Note: the PDK is modified. The flow below ran on ASAP7 with modified .lib files, in which the cells' delays, pin capacitances and power were randomly rescaled. The results are therefore not those of the original ASAP7. The other PDK files (.lef, .gds, wire RC) are unchanged.

--- src/rtl/bit_column_encoder.sv ---
// Bit-column encoder: turns a sign-magnitude weight group into one beat per non-zero
// magnitude bit column, in the order ZCIP reports them. Optional macro: ZCE_FALLBACK_EN.
module bit_column_encoder #(
  parameter int unsigned GROUP_SIZE   = 8,
  parameter int unsigned FALLBACK_CYC = 4
) (
  input  logic                    clk,
  input  logic                    rst,
  input  logic                    in_valid,
  output logic                    in_ready,
  input  logic [GROUP_SIZE*8-1:0] in_weights,
  output logic [6:0]              index_vector,
  input  logic [2:0]              zc_shift_offset,
  input  logic                    zc_valid,
  input  logic                    zc_done,
  output logic                    col_valid,
  output logic [GROUP_SIZE-1:0]   col_bits,
  output logic [GROUP_SIZE-1:0]   col_sign,
  output logic [2:0]              col_offset,
  output logic                    col_last,
  output logic                    col_empty
);

  typedef enum logic [1:0] {StIdle, StWait, StStream, StEmpty} state_e;

  state_e                  r_state, w_state_d;
  logic [GROUP_SIZE*8-1:0] r_weights, w_weights_d;
  logic [GROUP_SIZE-1:0]   r_sign, w_sign_d, w_sign_new;
  logic [6:0]              r_mask, w_mask_d, w_mask_new;
  logic [6:0]              r_served, w_served_d;
  logic [6:0]              r_index, w_index_d;
  logic [6:0]              w_pending, w_sel_onehot, w_pending_after;
  logic [7:0]              w_pending8;
  logic                    w_hit, w_fire;
  logic [2:0]              w_sel_off;
  logic [GROUP_SIZE-1:0]   w_col_bits;

  logic                    r_col_valid, w_col_valid_d;
  logic                    r_col_last, w_col_last_d;
  logic                    r_col_empty, w_col_empty_d;
  logic [GROUP_SIZE-1:0]   r_col_bits, w_col_bits_d;
  logic [GROUP_SIZE-1:0]   r_col_sign, w_col_sign_d;
  logic [2:0]              r_col_offset, w_col_offset_d;

  logic                    w_fb_fire;
  logic [2:0]              w_fb_off;

  // Offset 7 lands on the padded zero bit, so it can never count as a hit.
  assign w_pending  = r_mask & ~r_served;
  assign w_pending8 = {1'b0, w_pending};
  assign w_hit      = zc_valid & ~zc_done & w_pending8[zc_shift_offset];

`ifdef ZCE_FALLBACK_EN
  localparam int unsigned CntW = (FALLBACK_CYC > 1) ? $clog2(FALLBACK_CYC) : 1;

  logic [CntW-1:0] r_stall_cnt, w_stall_cnt_d;

  always_comb begin
    w_fb_off      = 3'd0;
    w_fb_fire     = 1'b0;
    w_stall_cnt_d = '0;
    for (int b = 0; b < 7; b++) begin
      if (w_pending[b]) w_fb_off = 3'(b);
    end
    if (r_state == StStream && !w_hit) begin
      if (r_stall_cnt == CntW'(FALLBACK_CYC - 1)) begin
        w_fb_fire = 1'b1;
      end else begin
        w_stall_cnt_d = r_stall_cnt + CntW'(1);
      end
    end
  end

  always_ff @(posedge clk or posedge rst) begin
    if (rst) begin
      r_stall_cnt <= '0;
    end else begin
      r_stall_cnt <= w_stall_cnt_d;
    end
  end
`else
  logic w_unused_fallback;
  assign w_fb_fire         = 1'b0;
  assign w_fb_off          = 3'd0;
  assign w_unused_fallback = (FALLBACK_CYC == 0);
`endif

  always_comb begin
    w_mask_new = '0;
    w_sign_new = '0;
    for (int i = 0; i < GROUP_SIZE; i++) begin
      w_mask_new    = w_mask_new | in_weights[8*i +: 7];
      w_sign_new[i] = in_weights[8*i + 7];
    end

    w_fire          = (r_state == StStream) & (w_hit | w_fb_fire);
    w_sel_off       = w_hit ? zc_shift_offset : w_fb_off;
    w_sel_onehot    = 7'(8'd1 << w_sel_off);
    w_pending_after = w_pending & ~w_sel_onehot;
    for (int i = 0; i < GROUP_SIZE; i++) begin
      w_col_bits[i] = r_weights[8*i + int'(w_sel_off)];
    end

    w_state_d      = r_state;
    w_weights_d    = r_weights;
    w_sign_d       = r_sign;
    w_mask_d       = r_mask;
    w_served_d     = r_served;
    w_col_valid_d  = 1'b0;
    w_col_last_d   = 1'b0;
    w_col_empty_d  = 1'b0;
    w_col_bits_d   = '0;
    w_col_sign_d   = '0;
    w_col_offset_d = 3'd0;

    unique case (r_state)
      StIdle: begin
        if (in_valid) begin
          w_weights_d = in_weights;
          w_sign_d    = w_sign_new;
          w_mask_d    = w_mask_new;
          w_served_d  = '0;
          if (w_mask_new == '0) begin
            // The empty beat is registered here so it shows while in EMPTY.
            w_state_d     = StEmpty;
            w_col_valid_d = 1'b1;
            w_col_last_d  = 1'b1;
            w_col_empty_d = 1'b1;
            w_col_sign_d  = w_sign_new;
          end else begin
            w_state_d = StWait;
          end
        end
      end
      StWait: w_state_d = StStream;
      StStream: begin
        if (w_fire) begin
          w_served_d     = r_served | w_sel_onehot;
          w_col_valid_d  = 1'b1;
          w_col_offset_d = w_sel_off;
          w_col_bits_d   = w_col_bits;
          w_col_sign_d   = r_sign;
          if (w_pending_after == '0) begin
            w_col_last_d = 1'b1;
            w_state_d    = StIdle;
          end
        end
      end
      StEmpty: w_state_d = StIdle;
      default: w_state_d = StIdle;
    endcase

    if (w_state_d == StWait || w_state_d == StStream) begin
      w_index_d = w_mask_d & ~w_served_d;
    end else begin
      w_index_d = '0;
    end
  end

  always_ff @(posedge clk or posedge rst) begin
    if (rst) begin
      r_state      <= StIdle;
      r_weights    <= '0;
      r_sign       <= '0;
      r_mask       <= '0;
      r_served     <= '0;
      r_index      <= '0;
      r_col_valid  <= 1'b0;
      r_col_last   <= 1'b0;
      r_col_empty  <= 1'b0;
      r_col_bits   <= '0;
      r_col_sign   <= '0;
      r_col_offset <= 3'd0;
    end else begin
      r_state      <= w_state_d;
      r_weights    <= w_weights_d;
      r_sign       <= w_sign_d;
      r_mask       <= w_mask_d;
      r_served     <= w_served_d;
      r_index      <= w_index_d;
      r_col_valid  <= w_col_valid_d;
      r_col_last   <= w_col_last_d;
      r_col_empty  <= w_col_empty_d;
      r_col_bits   <= w_col_bits_d;
      r_col_sign   <= w_col_sign_d;
      r_col_offset <= w_col_offset_d;
    end
  end

  assign in_ready     = (r_state == StIdle) & ~rst;
  assign index_vector = r_index;
  assign col_valid    = r_col_valid;
  assign col_last     = r_col_last;
  assign col_empty    = r_col_empty;
  assign col_bits     = r_col_bits;
  assign col_sign     = r_col_sign;
  assign col_offset   = r_col_offset;

endmodule

--- config.mk ---
export PLATFORM = asap7
export DESIGN_NAME = bit_column_encoder
export DESIGN_NICKNAME = d
export VERILOG_FILES = /design/src/rtl/bit_column_encoder.sv
export SDC_FILE = /design/constraint.sdc
export NUM_CORES = 1
export LEC_CHECK = 0
export ABC_AREA = 1
export BC_NLDM_LIB_FILES = /design/modified/asap7sc7p5t_AO_RVT_FF_nldm_211120.lib /design/modified/asap7sc7p5t_INVBUF_RVT_FF_nldm_220122.lib /design/modified/asap7sc7p5t_OA_RVT_FF_nldm_211120.lib /design/modified/asap7sc7p5t_SIMPLE_RVT_FF_nldm_211120.lib /design/modified/asap7sc7p5t_SEQ_RVT_FF_nldm_220123.lib
export BUFFER_PORTS_ARGS = -buffer_cell BUFx2_ASAP7_75t_R
export CAP_MARGIN = 20
export CORE_MARGIN = 1
export CORE_UTILIZATION = 35
export CORNER = BC
export CTS_CLUSTER_DIAMETER = 10
export DETAILED_ROUTE_END_ITERATION = 16
export MAX_ROUTING_LAYER = M5
export PLACE_DENSITY = 0.57
export SYNTH_ARGS = -nofsm -noshare
export SYNTH_HDL_FRONTEND = slang
export SYNTH_SLANG_ARGS = --single-unit
--- constraint.sdc ---
# times in ps, capacitances in fF
create_clock -name clk -period 320 [get_ports clk]
set_input_delay 48 -clock clk [delete_from_list [all_inputs] [get_ports clk]]
set_output_delay 48 -clock clk [all_outputs]
set_load 10 [all_outputs]
--- asap7_excerpts/config.mk ---
# From asap7/config.mk (excerpt)
# The design's config.mk overrides what is set with ?=.
export DONT_USE_CELLS          = *x1p*_ASAP7* *xp*_ASAP7*
export DONT_USE_CELLS          += SDF* ICG*
export PLACE_DENSITY ?= 0.60
export MIN_ROUTING_LAYER       ?= M2
export MIN_CLK_ROUTING_LAYER   ?= M4
export MAX_ROUTING_LAYER       ?= M7
--- asap7_excerpts/tech.lef ---
# From asap7/lef/asap7_tech_1x_201209.lef (excerpt)
LAYER M1
  TYPE ROUTING ;
  DIRECTION VERTICAL ;
  PITCH 0.036 ;
  WIDTH 0.018 ;
END M1
LAYER M2
  TYPE ROUTING ;
  DIRECTION HORIZONTAL ;
  WIDTH 0.018 ;
  PITCH 0.045 0.036 ;
END M2
LAYER M3
  TYPE ROUTING ;
  DIRECTION VERTICAL ;
  PITCH 0.036 ;
  WIDTH 0.018 ;
END M3
LAYER M4
  TYPE ROUTING ;
  DIRECTION HORIZONTAL ;
  PITCH 0.048 ;
  WIDTH 0.024 ;
END M4
LAYER M5
  TYPE ROUTING ;
  DIRECTION VERTICAL ;
  PITCH 0.048 ;
  WIDTH 0.024 ;
END M5
LAYER M6
  TYPE ROUTING ;
  DIRECTION HORIZONTAL ;
  PITCH 0.064 ;
  WIDTH 0.032 ;
END M6
LAYER M7
  TYPE ROUTING ;
  DIRECTION VERTICAL ;
  PITCH 0.064 ;
  WIDTH 0.032 ;
  TYPE ROUTING ;
  DIRECTION VERTICAL ;
END M7
# From asap7/lef/asap7sc7p5t_28_R_1x_220121a.lef (excerpt)
SITE asap7sc7p5t
  CLASS CORE ;
  SIZE 0.054 BY 0.270 ;
END asap7sc7p5t
--- asap7_excerpts/setRC.tcl ---
# From asap7/setRC.tcl (excerpt)
# Resistance in kohm and capacitance in fF, per um of wire. Final timing uses extracted values instead.
set_layer_rc -layer M2 -resistance 4.62311E-02 -capacitance 1.84542E-01
set_layer_rc -layer M3 -resistance 3.63251E-02 -capacitance 1.53955E-01
set_layer_rc -layer M4 -resistance 2.03083E-02 -capacitance 1.89434E-01
set_layer_rc -layer M5 -resistance 1.93005E-02 -capacitance 1.71593E-01
set_layer_rc -layer M6 -resistance 1.18619E-02 -capacitance 1.76146E-01
set_layer_rc -layer M7 -resistance 1.25311E-02 -capacitance 1.47030E-01
set_wire_rc -signal -resistance 3.23151E-02 -capacitance 1.73323E-01
set_wire_rc -clock -resistance 5.13971E-02 -capacitance 1.44549E-01
--- asap7_excerpts/modified/cells.lib ---
/* modified .lib: these are not the original PDK's values */
/* Excerpt of the modified library that the flow read. Cells: for some kinds of gate, the type with
   the most total area after synthesis of run 1. It also covers part of the worst setup path after
   synthesis of run 1. Delay tables are given for some arcs of that path, cut to the rows and
   columns near its slews and loads. Further tables are examples, with their first few index points
   only. Units and nominal conditions, the same in each file, are given once. Other cells,
   attributes and tables are omitted. */
/* /design/modified/asap7sc7p5t_AO_RVT_FF_nldm_211120.lib (modified) */
library (asap7sc7p5t_AO_RVT_FF_nldm_211120) {
  delay_model : table_lookup;
  capacitive_load_unit (1,ff);
  leakage_power_unit : "1pW";
  time_unit : "1ps";
  voltage_unit : "1V";
  nom_voltage : 0.77;
  lu_table_template (delay_template_7x7_x1) {
    variable_1 : input_net_transition;
    variable_2 : total_output_net_capacitance;
  }
  power_lut_template (power_template_7x7_x1) {
    variable_1 : input_transition_time;
    variable_2 : total_output_net_capacitance;
  }
  cell (AO21x1_ASAP7_75t_R) {
    area : 0.08748;
    leakage_power () {
      value : 47.5688;
    }
    pin (Y) {
      direction : output;
      function : "(A1 * A2) + (B)";
      internal_power () {
        related_pin : "B";
        when : "(!A1 * !A2)";
        rise_power (power_template_7x7_x1) {
          index_1 ("5, 10, 20");
          index_2 ("0.72, 1.44, 2.88");
          values ( \
            "0.103387, 0.108251, 0.112469", \
            "0.0984231, 0.102425, 0.106791", \
            "0.0955164, 0.0991443, 0.103755" \
          );
        }
      }
    }
    pin (A1) {
      direction : input;
      capacitance : 0.77501;
      rise_capacitance : 0.77501;
      fall_capacitance : 0.764496;
    }
    pin (A2) {
      direction : input;
      capacitance : 0.792716;
      rise_capacitance : 0.792716;
      fall_capacitance : 0.792501;
    }
    pin (B) {
      direction : input;
      capacitance : 0.793079;
      rise_capacitance : 0.783523;
      fall_capacitance : 0.793079;
    }
  }
  cell (AOI211x1_ASAP7_75t_R) {
    area : 0.17496;
    pin (Y) {
      direction : output;
      function : "(!A1 * !B * !C) + (!A2 * !B * !C)";
      timing () {
        related_pin : "A1";
        timing_sense : negative_unate;
        timing_type : combinational;
        cell_rise (delay_template_7x7_x1) {
          index_1 ("20, 40, 80");
          index_2 ("0.72, 1.44");
          values ( \
            "8.5596, 10.6389", \
            "10.012, 12.3668", \
            "11.8682, 14.7302" \
          );
        }
      }
      timing () {
        related_pin : "A2";
        timing_sense : negative_unate;
        timing_type : combinational;
        cell_fall (delay_template_7x7_x1) {
          index_1 ("10, 20, 40");
          index_2 ("2.88, 5.76, 11.52, 23.04");
          values ( \
            "15.3117, 23.4964, 39.5246, 71.7157", \
            "17.4688, 25.5674, 41.6232, 73.8038", \
            "21.733, 29.7908, 46.0217, 77.9576" \
          );
        }
      }
    }
    pin (A1) {
      direction : input;
      capacitance : 1.14471;
      rise_capacitance : 1.13387;
      fall_capacitance : 1.14471;
    }
    pin (A2) {
      direction : input;
      capacitance : 1.24625;
      rise_capacitance : 1.22648;
      fall_capacitance : 1.24625;
    }
    pin (B) {
      direction : input;
      capacitance : 1.21884;
      rise_capacitance : 1.19845;
      fall_capacitance : 1.21884;
    }
    pin (C) {
      direction : input;
      capacitance : 1.3246;
      rise_capacitance : 1.3246;
      fall_capacitance : 1.32254;
    }
  }
}
/* /design/modified/asap7sc7p5t_INVBUF_RVT_FF_nldm_220122.lib (modified) */
library (asap7sc7p5t_INVBUF_RVT_FF_nldm_211120) {
  lu_table_template (delay_template_7x7_x1) {
    variable_1 : input_net_transition;
    variable_2 : total_output_net_capacitance;
  }
  cell (BUFx2_ASAP7_75t_R) {
    area : 0.0729;
    leakage_power () {
      value : 94.8067;
    }
    pin (Y) {
      direction : output;
      function : "A";
    }
    pin (A) {
      direction : input;
      capacitance : 0.640517;
      rise_capacitance : 0.640517;
      fall_capacitance : 0.640144;
    }
  }
  cell (BUFx6f_ASAP7_75t_R) {
    area : 0.1458;
    pin (Y) {
      direction : output;
      function : "A";
      timing () {
        related_pin : "A";
        timing_sense : positive_unate;
        timing_type : combinational;
        cell_rise (delay_template_7x7_x1) {
          index_1 ("5, 10");
          index_2 ("2.88, 5.76, 11.52, 23.04");
          values ( \
            "6.26058, 7.21185, 8.85685, 11.8782", \
            "7.14291, 8.08937, 9.72009, 12.7402" \
          );
        }
      }
    }
    pin (A) {
      direction : input;
      capacitance : 1.47981;
      rise_capacitance : 1.47981;
      fall_capacitance : 1.47588;
    }
  }
  cell (INVx1_ASAP7_75t_R) {
    area : 0.04374;
    leakage_power () {
      value : 19.8959;
    }
    pin (Y) {
      direction : output;
      function : "!A";
    }
    pin (A) {
      direction : input;
      capacitance : 0.676879;
      rise_capacitance : 0.676841;
      fall_capacitance : 0.676879;
    }
  }
  cell (INVx6_ASAP7_75t_R) {
    area : 0.11664;
    pin (Y) {
      direction : output;
      function : "!A";
      timing () {
        related_pin : "A";
        timing_sense : negative_unate;
        timing_type : combinational;
        cell_fall (delay_template_7x7_x1) {
          index_1 ("5, 10, 20");
          index_2 ("5.76, 11.52");
          values ( \
            "5.10145, 7.31921", \
            "6.36712, 8.84201", \
            "8.05631, 11.3355" \
          );
        }
      }
    }
    pin (A) {
      direction : input;
      capacitance : 3.82786;
      rise_capacitance : 3.82786;
      fall_capacitance : 3.82561;
    }
  }
}
/* /design/modified/asap7sc7p5t_OA_RVT_FF_nldm_211120.lib (modified) */
library (asap7sc7p5t_OA_RVT_FF_nldm_211120) {
  lu_table_template (delay_template_7x7_x1) {
    variable_1 : input_net_transition;
    variable_2 : total_output_net_capacitance;
  }
  cell (OAI21x1_ASAP7_75t_R) {
    area : 0.11664;
    leakage_power () {
      value : 73.2597;
    }
    pin (Y) {
      direction : output;
      function : "(!A1 * !A2) + (!B)";
      timing () {
        related_pin : "A1";
        timing_sense : negative_unate;
        timing_type : combinational;
        cell_rise (delay_template_7x7_x1) {
          index_1 ("5, 10, 20");
          index_2 ("0.72, 1.44");
          values ( \
            "6.25176, 7.82283", \
            "7.48621, 9.03263", \
            "9.54636, 11.4591" \
          );
        }
      }
    }
    pin (A1) {
      direction : input;
      capacitance : 1.23921;
      rise_capacitance : 1.23921;
      fall_capacitance : 1.22492;
    }
    pin (A2) {
      direction : input;
      capacitance : 1.07892;
      rise_capacitance : 1.07761;
      fall_capacitance : 1.07892;
    }
    pin (B) {
      direction : input;
      capacitance : 1.37889;
      rise_capacitance : 1.37827;
      fall_capacitance : 1.37889;
    }
  }
}
/* /design/modified/asap7sc7p5t_SIMPLE_RVT_FF_nldm_211120.lib (modified) */
library (asap7sc7p5t_SIMPLE_RVT_FF_nldm_250407) {
  lu_table_template (delay_template_7x7) {
    variable_1 : input_net_transition;
    variable_2 : total_output_net_capacitance;
  }
  power_lut_template (power_template_7x7) {
    variable_1 : input_transition_time;
    variable_2 : total_output_net_capacitance;
  }
  cell (AND3x1_ASAP7_75t_R) {
    area : 0.08748;
    cell_leakage_power : 63.8375;
    leakage_power () {
      value : 63.8375;
    }
    pin (Y) {
      direction : output;
      function : "(A * B * C)";
      timing () {
        related_pin : "A";
        timing_sense : positive_unate;
        timing_type : combinational;
        cell_rise (delay_template_7x7) {
          index_1 ("5, 10");
          index_2 ("0.72, 1.44");
          values ( \
            "16.5154, 19.1996", \
            "17.8321, 20.5013" \
          );
        }
      }
    }
    pin (A) {
      direction : input;
      capacitance : 0.810119;
      rise_capacitance : 0.809003;
      fall_capacitance : 0.810119;
    }
    pin (B) {
      direction : input;
      capacitance : 0.759434;
      rise_capacitance : 0.759434;
      fall_capacitance : 0.745582;
    }
    pin (C) {
      direction : input;
      capacitance : 0.800317;
      rise_capacitance : 0.800317;
      fall_capacitance : 0.785513;
    }
  }
  cell (NAND2x1_ASAP7_75t_R) {
    area : 0.08748;
    cell_leakage_power : 64.9903;
    leakage_power () {
      value : 64.9903;
    }
    pin (Y) {
      direction : output;
      function : "(!A) + (!B)";
    }
    pin (A) {
      direction : input;
      capacitance : 1.10056;
      rise_capacitance : 1.10056;
      fall_capacitance : 1.06622;
    }
    pin (B) {
      direction : input;
      capacitance : 1.10216;
      rise_capacitance : 1.10052;
      fall_capacitance : 1.10216;
    }
  }
  cell (NAND2x2_ASAP7_75t_R) {
    area : 0.1458;
    pin (Y) {
      direction : output;
      function : "(!A) + (!B)";
      timing () {
        related_pin : "B";
        timing_sense : negative_unate;
        timing_type : combinational;
        cell_rise (delay_template_7x7) {
          index_1 ("5, 10");
          index_2 ("5.76, 11.52");
          values ( \
            "11.1898, 18.151", \
            "12.6464, 19.654" \
          );
        }
      }
    }
    pin (A) {
      direction : input;
      capacitance : 2.14107;
      rise_capacitance : 2.14107;
      fall_capacitance : 2.07691;
    }
    pin (B) {
      direction : input;
      capacitance : 2.2662;
      rise_capacitance : 2.26231;
      fall_capacitance : 2.2662;
    }
  }
  cell (NAND3x1_ASAP7_75t_R) {
    area : 0.16038;
    pin (Y) {
      direction : output;
      function : "(!A) + (!B) + (!C)";
      timing () {
        related_pin : "A";
        timing_sense : negative_unate;
        timing_type : combinational;
        cell_rise (delay_template_7x7) {
          index_1 ("20, 40, 80");
          index_2 ("0.72, 1.44, 2.88");
          values ( \
            "10.0727, 12.4802, 16.3884", \
            "13.2985, 16.4182, 21.4919", \
            "18.215, 22.2424, 28.9725" \
          );
        }
      }
    }
    pin (A) {
      direction : input;
      capacitance : 1.44909;
      rise_capacitance : 1.4446;
      fall_capacitance : 1.44909;
    }
    pin (B) {
      direction : input;
      capacitance : 1.4096;
      rise_capacitance : 1.4096;
      fall_capacitance : 1.36382;
    }
    pin (C) {
      direction : input;
      capacitance : 1.36008;
      rise_capacitance : 1.36008;
      fall_capacitance : 1.30938;
    }
  }
  cell (NOR2x1_ASAP7_75t_R) {
    area : 0.08748;
    cell_leakage_power : 28.8999;
    leakage_power () {
      value : 28.8999;
    }
    pin (Y) {
      direction : output;
      function : "(!A * !B)";
      internal_power () {
        related_pin : "B";
        rise_power (power_template_7x7) {
          index_1 ("5, 10, 20");
          index_2 ("0.72, 1.44");
          values ( \
            "0.833371, 0.85263", \
            "0.811958, 0.82793", \
            "0.808175, 0.816278" \
          );
        }
      }
    }
    pin (A) {
      direction : input;
      capacitance : 1.45985;
      rise_capacitance : 1.41069;
      fall_capacitance : 1.45985;
    }
    pin (B) {
      direction : input;
      capacitance : 1.47961;
      rise_capacitance : 1.47961;
      fall_capacitance : 1.47699;
    }
  }
  cell (NOR2x2_ASAP7_75t_R) {
    area : 0.1458;
    pin (Y) {
      direction : output;
      function : "(!A * !B)";
      timing () {
        related_pin : "B";
        timing_sense : negative_unate;
        timing_type : combinational;
        cell_rise (delay_template_7x7) {
          index_1 ("10, 20");
          index_2 ("1.44, 2.88, 5.76, 11.52");
          values ( \
            "7.92917, 10.1543, 14.2083, 22.16", \
            "9.81297, 12.7604, 17.5324, 25.5248" \
          );
        }
      }
    }
    pin (A) {
      direction : input;
      capacitance : 2.82514;
      rise_capacitance : 2.73197;
      fall_capacitance : 2.82514;
    }
    pin (B) {
      direction : input;
      capacitance : 2.98362;
      rise_capacitance : 2.98362;
      fall_capacitance : 2.97796;
    }
  }
  cell (OR4x1_ASAP7_75t_R) {
    area : 0.10206;
    cell_leakage_power : 51.9005;
    leakage_power () {
      value : 51.9005;
    }
    pin (Y) {
      direction : output;
      function : "(A) + (B) + (C) + (D)";
      timing () {
        related_pin : "A";
        timing_sense : positive_unate;
        timing_type : combinational;
        cell_rise (delay_template_7x7) {
          index_1 ("5, 10");
          index_2 ("0.72, 1.44");
          values ( \
            "9.36426, 11.2977", \
            "10.7023, 12.638" \
          );
        }
      }
    }
    pin (A) {
      direction : input;
      capacitance : 0.854009;
      rise_capacitance : 0.854009;
      fall_capacitance : 0.851994;
    }
    pin (B) {
      direction : input;
      capacitance : 0.797739;
      rise_capacitance : 0.782787;
      fall_capacitance : 0.797739;
    }
    pin (C) {
      direction : input;
      capacitance : 0.796034;
      rise_capacitance : 0.779566;
      fall_capacitance : 0.796034;
    }
    pin (D) {
      direction : input;
      capacitance : 0.819576;
      rise_capacitance : 0.801671;
      fall_capacitance : 0.819576;
    }
  }
  cell (TIEHIx1_ASAP7_75t_R) {
    area : 0.04374;
    cell_leakage_power : 0.882143;
    leakage_power () {
      value : 0.882143;
    }
    pin (H) {
      direction : output;
      function : "1";
    }
  }
}
/* /design/modified/asap7sc7p5t_SEQ_RVT_FF_nldm_220123.lib (modified) */
library (asap7sc7p5t_SEQ_RVT_FF_nldm_220123) {
  lu_table_template (delay_template_7x7) {
    variable_1 : input_net_transition;
    variable_2 : total_output_net_capacitance;
  }
  power_lut_template (passive_power_template_7x1) {
    variable_1 : input_transition_time;
  }
  cell (DFFASRHQNx1_ASAP7_75t_R) {
    area : 0.37908;
    leakage_power () {
      value : 198.298;
    }
    pin (QN) {
      direction : output;
      function : "IQN";
      timing () {
        related_pin : "CLK";
        timing_sense : non_unate;
        timing_type : rising_edge;
        cell_rise (delay_template_7x7) {
          index_1 ("5, 10");
          index_2 ("0.72, 1.44, 2.88");
          values ( \
            "26.969, 29.5473, 33.8029", \
            "28.0751, 30.6607, 34.9184" \
          );
        }
      }
    }
    pin (CLK) {
      direction : input;
      capacitance : 0.654098;
      rise_capacitance : 0.654098;
      fall_capacitance : 0.653845;
      internal_power () {
        when : "(!D * !RESETN * !SETN * !QN)";
        rise_power (passive_power_template_7x1) {
          index_1 ("5, 10");
          values ( \
            "0.331155, 0.326363" \
          );
        }
      }
    }
    pin (D) {
      direction : input;
      capacitance : 0.810458;
      rise_capacitance : 0.810458;
      fall_capacitance : 0.806664;
    }
    pin (RESETN) {
      direction : input;
      capacitance : 1.04378;
      rise_capacitance : 1.04378;
      fall_capacitance : 1.04039;
    }
    pin (SETN) {
      direction : input;
      capacitance : 1.5138;
      rise_capacitance : 1.51074;
      fall_capacitance : 1.5138;
    }
    ff (IQN,IQNN) {
      clear : "!SETN";
      clocked_on : "CLK";
      next_state : "!D";
      preset : "!RESETN";
    }
  }
}
(results with the modified .lib)
Cells and area after synthesis of run 1, for the excerpt's cell types
Instances and area: DFFASRHQNx1 (count 109, area 41.320 um^2); AO21x1 (count 94, area 8.223 um^2); NOR2x1 (count 62, area 5.424 um^2); INVx1 (count 99, area 4.330 um^2); NAND2x1 (count 39, area 3.412 um^2); AND3x1 (count 23, area 2.012 um^2); AOI211x1 (count 11, area 1.925 um^2); BUFx2 (count 26, area 1.895 um^2); OAI21x1 (count 10, area 1.166 um^2); NAND3x1 (count 6, area 0.962 um^2); OR4x1 (count 8, area 0.816 um^2); NAND2x2 (count 3, area 0.437 um^2); NOR2x2 (count 2, area 0.292 um^2); BUFx6f (count 1, area 0.146 um^2); INVx6 (count 1, area 0.117 um^2); TIEHIx1 (count 1, area 0.044 um^2); other types (21) (count 95, area 11.154 um^2); all cells (count 590, area 83.675 um^2).

Worst setup path after synthesis of run 1, arc by arc
Ideal clock, no wire load.

Path type: input to register. Arrival at the input port: 48.0 ps.

Arcs: BUFx6f (timing arc A to Y, edges rise to rise, input transition 0.0 ps, fanout 8, output load 10.52 fF, arc delay 7.7 ps); INVx6 (timing arc A to Y, edges rise to fall, input transition 7.8 ps, fanout 5, output load 7.00 fF, arc delay 6.3 ps); NAND2x2 (timing arc B to Y, edges fall to rise, input transition 7.9 ps, fanout 4, output load 5.97 fF, arc delay 12.3 ps); NOR2x2 (timing arc A to Y, edges rise to fall, input transition 20.9 ps, fanout 2, output load 4.20 fF, arc delay 15.9 ps); NOR2x2 (timing arc B to Y, edges fall to rise, input transition 18.5 ps, fanout 4, output load 4.47 fF, arc delay 15.0 ps); AOI211x1 (timing arc A2 to Y, edges rise to fall, input transition 20.2 ps, fanout 6, output load 7.25 fF, arc delay 29.8 ps); NAND3x1 (timing arc A to Y, edges fall to rise, input transition 52.1 ps, fanout 2, output load 2.00 fF, arc delay 20.3 ps); AOI21x1 (timing arc A2 to Y, edges rise to fall, input transition 22.9 ps, fanout 1, output load 2.57 fF, arc delay 9.1 ps); NAND3x2 (timing arc C to Y, edges fall to rise, input transition 13.0 ps, fanout 2, output load 2.46 fF, arc delay 13.7 ps); AOI21x1 (timing arc A2 to Y, edges rise to fall, input transition 16.6 ps, fanout 8, output load 9.32 fF, arc delay 18.0 ps); AOI211x1 (timing arc A1 to Y, edges fall to rise, input transition 33.3 ps, fanout 1, output load 0.81 fF, arc delay 9.8 ps).

Arrival: 205.8 ps. Data required time: 308.7 ps. Path slack: 103.0 ps.

(results with the modified .lib)
==> results of run 1 <==
per-stage QoR:
stage / cell area [um^2] / utilization (%) / hold slack [ps] / cells
3_3_place_gp: 97.6 / 42.0 / 28.3 / 890
4_1_cts: 99.9 / 42.9 / 23.2 / 906
3_5_place_dp: 97.6 / 42.0 / 28.8 / 890
6_report: 99.9 / 42.9 / 23.1 / 906
5_1_grt: 99.9 / 42.9 / 22.5 / 906
2_1_floorplan: 88.4 / - / 27.3 / 698
layer usage:
| metal | track usage, % | vias to the layer above | wire length (um) |
|---|---|---|---|
| M5 | 2.42 | 0 | 71 |
| M2 | 20.1 | 3350 | 841 |
| M7 | - | - | 0 |
| M1 | - | 2222 | - |
| M4 | 1.80 | 60 | 150 |
| M3 | 14.8 | 329 | 912 |
| M6 | - | 0 | 0 |
final cells by class:
type	count	share of cell area, %
Clock buffer	10	1.02
Clock inverter	6	1.23
Inverter	107	4.93
Multi-Input combinational cell	343	35.2
Sequential cell	109	41.4
Tap cell	112	3.27
Tie cell	109	4.77
Timing Repair Buffer	110	8.22
cells by family (layout without fill, tap and decap cells):
family	count (synthesis)	after routing
simple gates	175	175
other cells	1	109
buf+inv	137	233
compound gates	168	168
flops	109	109
cells in the final DEF (no fill, tap or decap), drive strengths merged:
cell,count
AND2,15
AND3,23
AND4,3
AND5,4
AO21,94
AO211,1
AO22,8
AO221,12
AO31,1
AO32,2
AOI21,12
AOI211,11
AOI22,2
BUF,120
CKINVDC,3
DFFASRHQN,109
INV,110
NAND2,42
NAND3,7
NOR2,64
NOR3,4
OA21,5
OA211,5
OA22,3
OAI21,10
OAI22,2
OR2,3
OR3,2
OR4,8
TIEHI,109
final timing paths:
kind,slack [ps],end,depth (start not counted)
setup / recovery,88,index_vector[0],10
hold / removal,23,col_sign[4],2
setup reg to reg,88,index_vector[0],10
hold reg to reg,29,r_weights[51],1
max in group asynchronous,216,r_weights[51],3
min in group asynchronous,36,r_state[1],2
power breakdown:
part | leakage, nW | switching [W] | total (W) | internal [W]
logic | 23.5 | 0.000543 | 0.000865 | 0.000322
registers | 12.6 | 0.000154 | 0.000876 | 0.000722
clock network | 1.17 | 0.000227 | 0.000335 | 0.000108
total | 37.2 | 0.000924 | 0.00208 | 0.00115
registers in the layout, summed over array words and instances, names as in the netlist:
register / flops
r_weights: 64
col_bits: 8
col_sign: 8
index_vector: 7
r_mask: 7
r_served: 7
col_offset: 3
r_state: 2
col_empty: 1
col_last: 1
col_valid: 1
worst register-to-register path, stage delays in order (launching register included):
cell and delay (ps):
DFFASRHQNx1 39, NAND2x1 19, INVx2 24, NAND2x1 24, INVx3 8, BUFx6f 20, AND5x1 41, NAND2x1 10
OAI21x1 7, AOI21x1 23, AOI211x1 14
==> flow_summary.json, run 1 <==
{
  "via_per_inst": 6.58,
  "endpoint_kind": "register",
  "route.detailed.drc": 0,
  "p_leak_nw": 37.2,
  "synth_comb_area_leader": "compound AO/OA/AOI/OAI gates",
  "worstHoldStart": "in_weights[39]",
  "fillers": 1205,
  "clockBufferDepth": 2,
  "drt_first_pass_iters": 3,
  "clock_latency_ps": 31,
  "startpoint": "r_state[1]",
  "path_common_cell": "NAND2x1",
  "area_delta_synth_final_pct": 19.4,
  "grt_use_total_pct": 10.3,
  "gp_congestion": 0.615,
  "synth_most_common_cell": "DFFASRHQNx1",
  "final-setup-viol-count": 0,
  "synth_top_area_share_pct": 49.4,
  "cts_hold_buffers": 0,
  "grt-ovfl-total": 0,
  "synth-adder-area-share_pct": 0,
  "start_util_pct": 36.0,
  "max-cap-violations": 0,
  "hold_viol": 0,
  "yosys_warnings": 1,
  "fin_ws_ps": 88.0,
  "ys.flop_type": "DFFASRHQNx1",
  "io_pins": 102,
  "critical_path.max_stage_delay_ps": 39,
  "relSlewSlack_pct": 56.3,
  "seq_area_um2": 41.3,
  "finalNetCount": 861,
  "dp_hpwl_um": 1500,
  "drive_gt1_share_pct": 22.0,
  "avgSynthCellArea_um2": 0.142,
  "path_cells": "NAND2x1 > INVx2 > NAND2x1 > INVx3 > BUFx6f > AND5x1 > NAND2x1 > OAI21x1 > AOI21x1 > AOI211x1",
  "clockRootBuffer": "BUFx4",
  "finalPower_w": 0.00208,
  "crit_path_max_fanout": 101,
  "finClkSkew_ps": 3.91,
  "fmax_ghz": 4.31,
  "tns_ps": 0,
  "synth_compound_area_share_pct": 21.9,
  "seq_area_frac_synth_pct": 49.4,
  "finalCriticalPeriod_ps": 232,
  "post-route-period-util_pct": 72.5,
  "grt_max_degree": 102,
  "netlist_top_cells_count": "109 x DFFASRHQNx1, 99 x INVx1, 94 x AO21x1",
  "dieArea_um2": 305,
  "path_buf_inv": 3,
  "dp_slack_ps": 66.8,
  "worstMarginPinSlew_ps": 140,
  "cts-htree-levels": 3,
  "synthSimpleGateAreaFrac_pct": 20.1,
  "path_class": "reg -> reg",
  "core-area_um2": 233,
  "crit_arrival_ps": 259,
  "grt_pass1_vias": 5571,
  "ys_seq_elements": 109,
  "numCtsBuffers": 9,
  "yosysUniqueCellTypes": 37,
  "peakVddDrop_v": 0.00513,
  "critPathRequiredTime_ps": 347,
  "slew_viol_final": 0,
  "cts_resized": 0,
  "clk_pin_slew_worst_paths_ps": 20,
  "io_buffers": 101,
  "worst_setup_path_start_kind": "register",
  "drt-initial-drc-count": 152,
  "synthCells": 590,
  "hold_class": "in -> reg",
  "synth_area_leaders": "DFFASRHQNx1 49%, AO21x1 9.8%, NOR2x1 6.5%",
  "yosys.area_share.xor_xnor_pct": 0,
  "cts_tree": "built",
  "outcome": "completed",
  "reg2reg_from": "r_state[1]",
  "cts_setup_buffers": 0,
  "postRouteAntennaNets": 0,
  "cp_slowest_cell": "DFFASRHQNx1",
  "rsz0062_at_grt": "false",
  "vias": 5961,
  "power_density_mw_per_mm2": 20800,
  "diodes": 0,
  "mappedNetlistArea_um2": 83.7,
  "die_x_um": 17.5,
  "clock-sinks": 109,
  "grt_first_pass_wirelength_um": 3010,
  "yosys.area.top_type": "DFFASRHQNx1",
  "cp_top_family": "simple AND/OR/NAND/NOR gates",
  "finalWirelength_um": 1980,
  "multi_input_area_um2": 35.1,
  "die_h_um": 17.5,
  "num_rows": 56,
  "ys_async_sr_fraction_pct": 100,
  "wl_per_cell_um": 2.18
}
Note: power is estimated with default switching activity, not from simulation.
==> inputs of run 2 (changes only) <==
--- a/config.mk
+++ b/config.mk
@@ -15,7 +15,7 @@
 export CTS_CLUSTER_DIAMETER = 10
 export DETAILED_ROUTE_END_ITERATION = 16
 export MAX_ROUTING_LAYER = M5
-export PLACE_DENSITY = 0.57
+export PLACE_DENSITY = 0.55
 export SYNTH_ARGS = -nofsm -noshare
 export SYNTH_HDL_FRONTEND = slang
 export SYNTH_SLANG_ARGS = --single-unit
==> constraint.sdc (replaced) <==
# times in ps, capacitances in fF
create_clock -name clk -period 226 [get_ports clk]
set_input_delay 33.9 -clock clk [delete_from_list [all_inputs] [get_ports clk]]
set_output_delay 33.9 -clock clk [all_outputs]
set_load 10 [all_outputs]
(results with the modified .lib)
==> run 2 against run 1 <==
Die area stayed put. Clock skew is 0.91 ps higher. First-iteration DRC count is 38% higher. Register-to-register slack worse by 74 ps. Sequential share of layout area decreased by 0.29 points. Sequential power up 42%. Cell count grew 0.88%. Power rose by 42%. Hold slack worse by 15 ps. Combinational power grew 43%. Sequential cell count is the same. Largest power group unchanged.
==> flow_summary.json, run 2 (synthesis gave the netlist of run 1 again) <==
{
  "finalPower_w": 0.00294,
  "clock-sinks": 109,
  "wl_m3_um": 909,
  "fmax_ghz": 4.72,
  "dieArea_um2": 305,
  "path_buf_inv": 2,
  "slew_viol_final": 0,
  "power_density_mw_per_mm2": 29200,
  "path_class": "reg -> reg",
  "wl_m2_um": 857,
  "route.detailed.drc": 0,
  "io_buffers": 101,
  "clockRootBuffer": "BUFx4",
  "post-route-period-util_pct": 93.7,
  "dp_hpwl_um": 1530,
  "core-area_um2": 233,
  "die_h_um": 17.5,
  "clock_latency_ps": 32,
  "min_path_cells": 2,
  "hold_class": "in -> reg",
  "postRouteAntennaNets": 0,
  "power_frac_comb_pct": 42.1,
  "hold_viol": 0,
  "gp_congestion": 0.623,
  "finish.instance_area_um2": 101,
  "start_util_pct": 36.0,
  "r2r_end": "col_bits[2]",
  "critical_path.max_stage_delay_ps": 34,
  "mostFrequentLayoutCells": "109 x DFFASRHQNx1, 109 x TIEHIx1, 101 x BUFx2, 97 x INVx1, 94 x AO21x1",
  "critPathRequiredTime_ps": 251,
  "relSlewSlack_pct": 61.4,
  "grt_max_degree": 79,
  "cts_hold_buffers": 0,
  "finClkSkew_ps": 4.82,
  "grt_use_total_pct": 10.3,
  "drive_gt1_share_pct": 22.8,
  "cts-htree-levels": 3,
  "finalCriticalPeriod_ps": 212,
  "worstMarginPinSlew_ps": 123,
  "r2r_slack_ps": 14,
  "swShare_pct": 44.6,
  "worst_setup_path_start_kind": "register",
  "dr_wl_m4_um": 145,
  "io_pins": 102,
  "clockBufferDepth": 2,
  "rsz0062_at_grt": "false",
  "endpoint_kind": "register",
  "wl_per_cell_um": 2.17,
  "via_per_inst": 6.56,
  "multi_input_area_um2": 35.1,
  "cp_slowest_cell": "DFFASRHQNx1",
  "numCtsBuffers": 9,
  "finalNetCount": 869,
  "area_delta_synth_final_pct": 20.2,
  "outcome": "completed",
  "intPower_w": 0.00163,
  "p_leak_nw": 38.0,
  "die_x_um": 17.5,
  "hold_end": "r_weights[36]",
  "cts_setup_buffers": 0,
  "top_register": "r_weights",
  "reg2reg_depth": 10,
  "final-setup-viol-count": 0,
  "clk_pin_slew_worst_paths_ps": 23,
  "seq_area_um2": 41.3,
  "p_sw_w": 0.00131,
  "cp_top_family": "simple AND/OR/NAND/NOR gates",
  "dpl_cell_area_um2": 98.4,
  "tns_ps": 0,
  "diodes": 0,
  "finalWirelength_um": 1990,
  "fillers": 1210,
  "crit_path_max_fanout": 9,
  "largest_reg_flops": 64,
  "vias": 5994,
  "reg2reg_from": "r_mask[2]",
  "max-cap-violations": 0,
  "crit_arrival_ps": 237,
  "cts_tree": "built",
  "num_rows": 56,
  "cts_resized": 0,
  "power.share.clock_pct": 15.7,
  "grt_pass1_vias": 5497,
  "worstHoldStart": "in_weights[36]",
  "finish.utilization_pct": 43.2,
  "drt-initial-drc-count": 209,
  "path_cells": "INVx1 > NAND2x1 > NOR2x2 > NOR2x2 > AOI211x1 > NAND2x1 > INVx2 > OA211x2 > NOR2x1 > AOI21x1",
  "grt_first_pass_wirelength_um": 3030,
  "grt-ovfl-total": 0,
  "peakVddDrop_v": 0.00664,
  "seqPwrFrac_pct": 42.3,
  "drt_first_pass_iters": 4
}
[run 2: worst max path at each step]
| stage | start | to | slack (ps) | cells past startpoint |
|---|---|---|---|---|
| after floorplan | zc_shift_offset[0] | index_vector[0] | 23 | 11 |
| after global placement | zc_shift_offset[0] | index_vector[0] | 7 | 13 |
| after detailed placement | zc_shift_offset[0] | index_vector[6] | 4 | 13 |
| after CTS | r_mask[2] | col_bits[0] | 17 | 10 |
| after global routing | r_mask[2] | col_bits[0] | 9 | 10 |
| final | r_mask[2] | col_bits[2] | 14 | 10 |
[run 2: stage by stage]
| step | setup WS, ps | hold slack (ps) | cells |
|---|---|---|---|
| finish | 14.1 | 8.21 | 914 |
| global route | 8.54 | 7.49 | 914 |
| CTS | 17.1 | 8.95 | 914 |
| detailed placement | 3.84 | 28.7 | 898 |
| global placement | 7.04 | 28.4 | 898 |
| floorplan | 23.1 | 27.3 | 698 |
[run 2: routing by layer]
metal / share of wire [%] / vias up / track usage [%]
M1: - / 2239 / -
M2: 43 / 3351 / 20.4
M3: 46 / 344 / 14.8
M4: 7.3 / 60 / 1.49
M5: 3.7 / 0 / 2.38
M6: 0 / 0 / -
M7: 0 / - / -
[run 2: layout make-up]
class	count	area share, %
Clock buffer	9	0.913
Clock inverter	7	1.26
Inverter	107	4.90
Multi-Input combinational cell	343	34.9
Sequential cell	109	41.1
Tap cell	112	3.25
Tie cell	109	4.74
Timing Repair Buffer	118	8.92
[run 2: worst reg2reg max path: stages (launching register included)]
cell and delay, ps:
DFFASRHQNx1 34, INVx1 9, NAND2x1 18, NOR2x2 18, NOR2x2 17, AOI211x1 20
NAND2x1 32, INVx2 16, OA211x2 26, NOR2x1 10, AOI21x1 6
[run 2: power by group through the flow]
stage	Combinational, W	Clock [W]	Sequential [W]
finish	0.00124	0.000460	0.00124
global route	0.00129	0.000484	0.00126
CTS	0.00124	0.000466	0.00124
detailed placement	0.00123	0	0.00126
global placement	0.00122	0	0.00126
floorplan	0.00107	0	0.00122
==> inputs of run 3 (changes only) <==
==> constraint.sdc (replaced) <==
# times in ps, capacitances in fF
create_clock -name clk -period 226 [get_ports clk]
set_input_delay 45.2 -clock clk [delete_from_list [all_inputs] [get_ports clk]]
set_output_delay 45.2 -clock clk [all_outputs]
set_load 10 [all_outputs]
(results with the modified .lib)
==> run 3 against run 2 <==
Sequential share of layout area grew 0.10 points. Die area is the same. Clock-buffer cell count grew 2. Cell count shrank 0.22%. First-iteration DRC count shrank 34%. Combinational power is essentially flat. Largest power group unchanged. Critical path depth grew 1. Wire length grew 0.25%. Core utilization shrank 0.11 points.
==> flow_summary.json, run 3 (synthesis gave the netlist of run 1 again) <==
{
  "outcome": "completed",
  "dpl_cell_area_um2": 98.4,
  "drive_gt1_share_pct": 22.6,
  "final-setup-viol-count": 0,
  "intPower_w": 0.00164,
  "grt_use_total_pct": 10.5,
  "cts_resized": 0,
  "cp_slowest_cell": "DFFASRHQNx1",
  "num_rows": 56,
  "grt_first_pass_wirelength_um": 3050,
  "fmax_ghz": 4.92,
  "path_class": "reg -> reg",
  "power.share.clock_pct": 15.2,
  "cts_setup_buffers": 0,
  "crit_path_max_fanout": 15,
  "top_register": "r_weights",
  "cts_hold_buffers": 0,
  "finClkSkew_ps": 4.05,
  "drt-initial-drc-count": 137,
  "dr_wl_m4_um": 146,
  "clk_pin_slew_worst_paths_ps": 17,
  "start_util_pct": 36.0,
  "p_sw_w": 0.00128,
  "finish.instance_area_um2": 100,
  "p_leak_nw": 38.2,
  "numCtsBuffers": 9,
  "mostFrequentLayoutCells": "109 x DFFASRHQNx1, 109 x TIEHIx1, 101 x BUFx2, 97 x INVx1, 94 x AO21x1",
  "dp_hpwl_um": 1530,
  "diodes": 0,
  "path_cells": "INVx1 > NAND2x1 > NOR2x2 > NOR2x2 > AOI211x1 > BUFx3 > NAND3x1 > AOI21x1 > NAND3x2 > AOI21x1 > AOI211x1",
  "crit_arrival_ps": 223,
  "hold_class": "in -> reg",
  "critPathRequiredTime_ps": 245,
  "worst_setup_path_start_kind": "register",
  "clockRootBuffer": "BUFx4",
  "cts-htree-levels": 3,
  "area_delta_synth_final_pct": 19.9,
  "grt-ovfl-total": 0,
  "die_x_um": 17.5,
  "vias": 5999,
  "cts_tree": "built",
  "power_frac_comb_pct": 42.4,
  "relSlewSlack_pct": 47.9,
  "finalWirelength_um": 1990,
  "grt_max_degree": 60,
  "whs_ps": 21.0,
  "gp_congestion": 0.604,
  "clock-sinks": 109,
  "post-route-period-util_pct": 89.9,
  "fin_cells": 912,
  "critical_path.max_stage_delay_ps": 35,
  "endpoint_kind": "register",
  "finalCriticalPeriod_ps": 203,
  "wl_m3_um": 901,
  "clock_latency_ps": 30,
  "seqPwrFrac_pct": 42.4,
  "io_buffers": 101,
  "dieArea_um2": 305,
  "io_pins": 102,
  "finalNetCount": 869,
  "worstMarginPinSlew_ps": 167,
  "route.detailed.drc": 0,
  "clockBufferDepth": 2,
  "wl_m2_um": 862,
  "core-area_um2": 233,
  "tns_ps": 0,
  "max-cap-violations": 0,
  "dp.cells": 898,
  "peakVddDrop_v": 0.00700,
  "hold_viol": 0,
  "power_density_mw_per_mm2": 29100,
  "rsz0062_at_grt": "false",
  "drt_first_pass_iters": 4,
  "via_per_inst": 6.58,
  "swShare_pct": 43.9,
  "grt_pass1_vias": 5525,
  "postRouteAntennaNets": 0,
  "wl_per_cell_um": 2.18,
  "slew_viol_final": 0,
  "die_h_um": 17.5,
  "largest_reg_flops": 64
}
[run 3: changes by cell type in the layout (fill, tap and decap cells not counted), sizes merged]
cell     before  now
CKINVDC       3    2
BUF         127  129
INV         111  108
[run 3: through the flow]
stage | worst slack (ps) | power [W] | utilization, %
after global routing | 13.9 | 0.00301 | 43.1
final | 22.9 | 0.00292 | 43.1
after global placement | 6.04 | 0.00248 | 42.3
after detailed placement | -0.512 | 0.00249 | 42.3
after CTS | 23.4 | 0.00293 | 43.1
after floorplan | 11.8 | 0.00229 | -
[run 3: final timing paths]
check	start	to	slack [ps]	cells past startpoint
min reg2reg	r_weights[24]	r_weights[24]	28	1
max reg2reg	r_mask[2]	index_vector[0]	23	11
max	r_mask[2]	index_vector[0]	23	11
min in group asynchronous	rst	r_state[0]	28	3
max in group asynchronous	rst	r_weights[1]	146	3
min	in_weights[23]	col_sign[2]	21	2
[run 3: area by class of cell]
type | count | area (um^2)
Clock buffer | 11 | 1.12
Multi-Input combinational cell | 343 | 35.1
Clock inverter | 3 | 0.758
Sequential cell | 109 | 41.3
Inverter | 107 | 4.93
Tie cell | 109 | 4.77
Fill cell | 1205 | 132
Timing Repair Buffer | 118 | 9.03
Tap cell | 112 | 3.27
[run 3: routing by layer]
layer / vias to the layer above / global-route usage, % / part of all wire [%]
M1: 2236 / - / -
M2: 3354 / 20.6 / 43
M3: 344 / 14.9 / 45
M4: 65 / 1.48 / 7.3
M5: 0 / 2.64 / 4.0
M6: 0 / - / 0
M7: - / - / 0
[run 3: critical path: cells and delay by family, from the launching register on]
family                 cells  cell delay [ps]
AND/OR/NAND/NOR            5               79
AO/OA/AOI/OAI              4               52
flip-flops                 1               35
buffers and inverters      2               23
[run 3: power groups by stage]
stage / clock, W / combinational (W) / sequential (W)
global placement: 0 / 0.00123 / 0.00126
detailed placement: 0 / 0.00123 / 0.00125
CTS: 0.000449 / 0.00124 / 0.00124
global route: 0.000467 / 0.00129 / 0.00125
finish: 0.000442 / 0.00124 / 0.00124
floorplan: 0 / 0.00107 / 0.00122
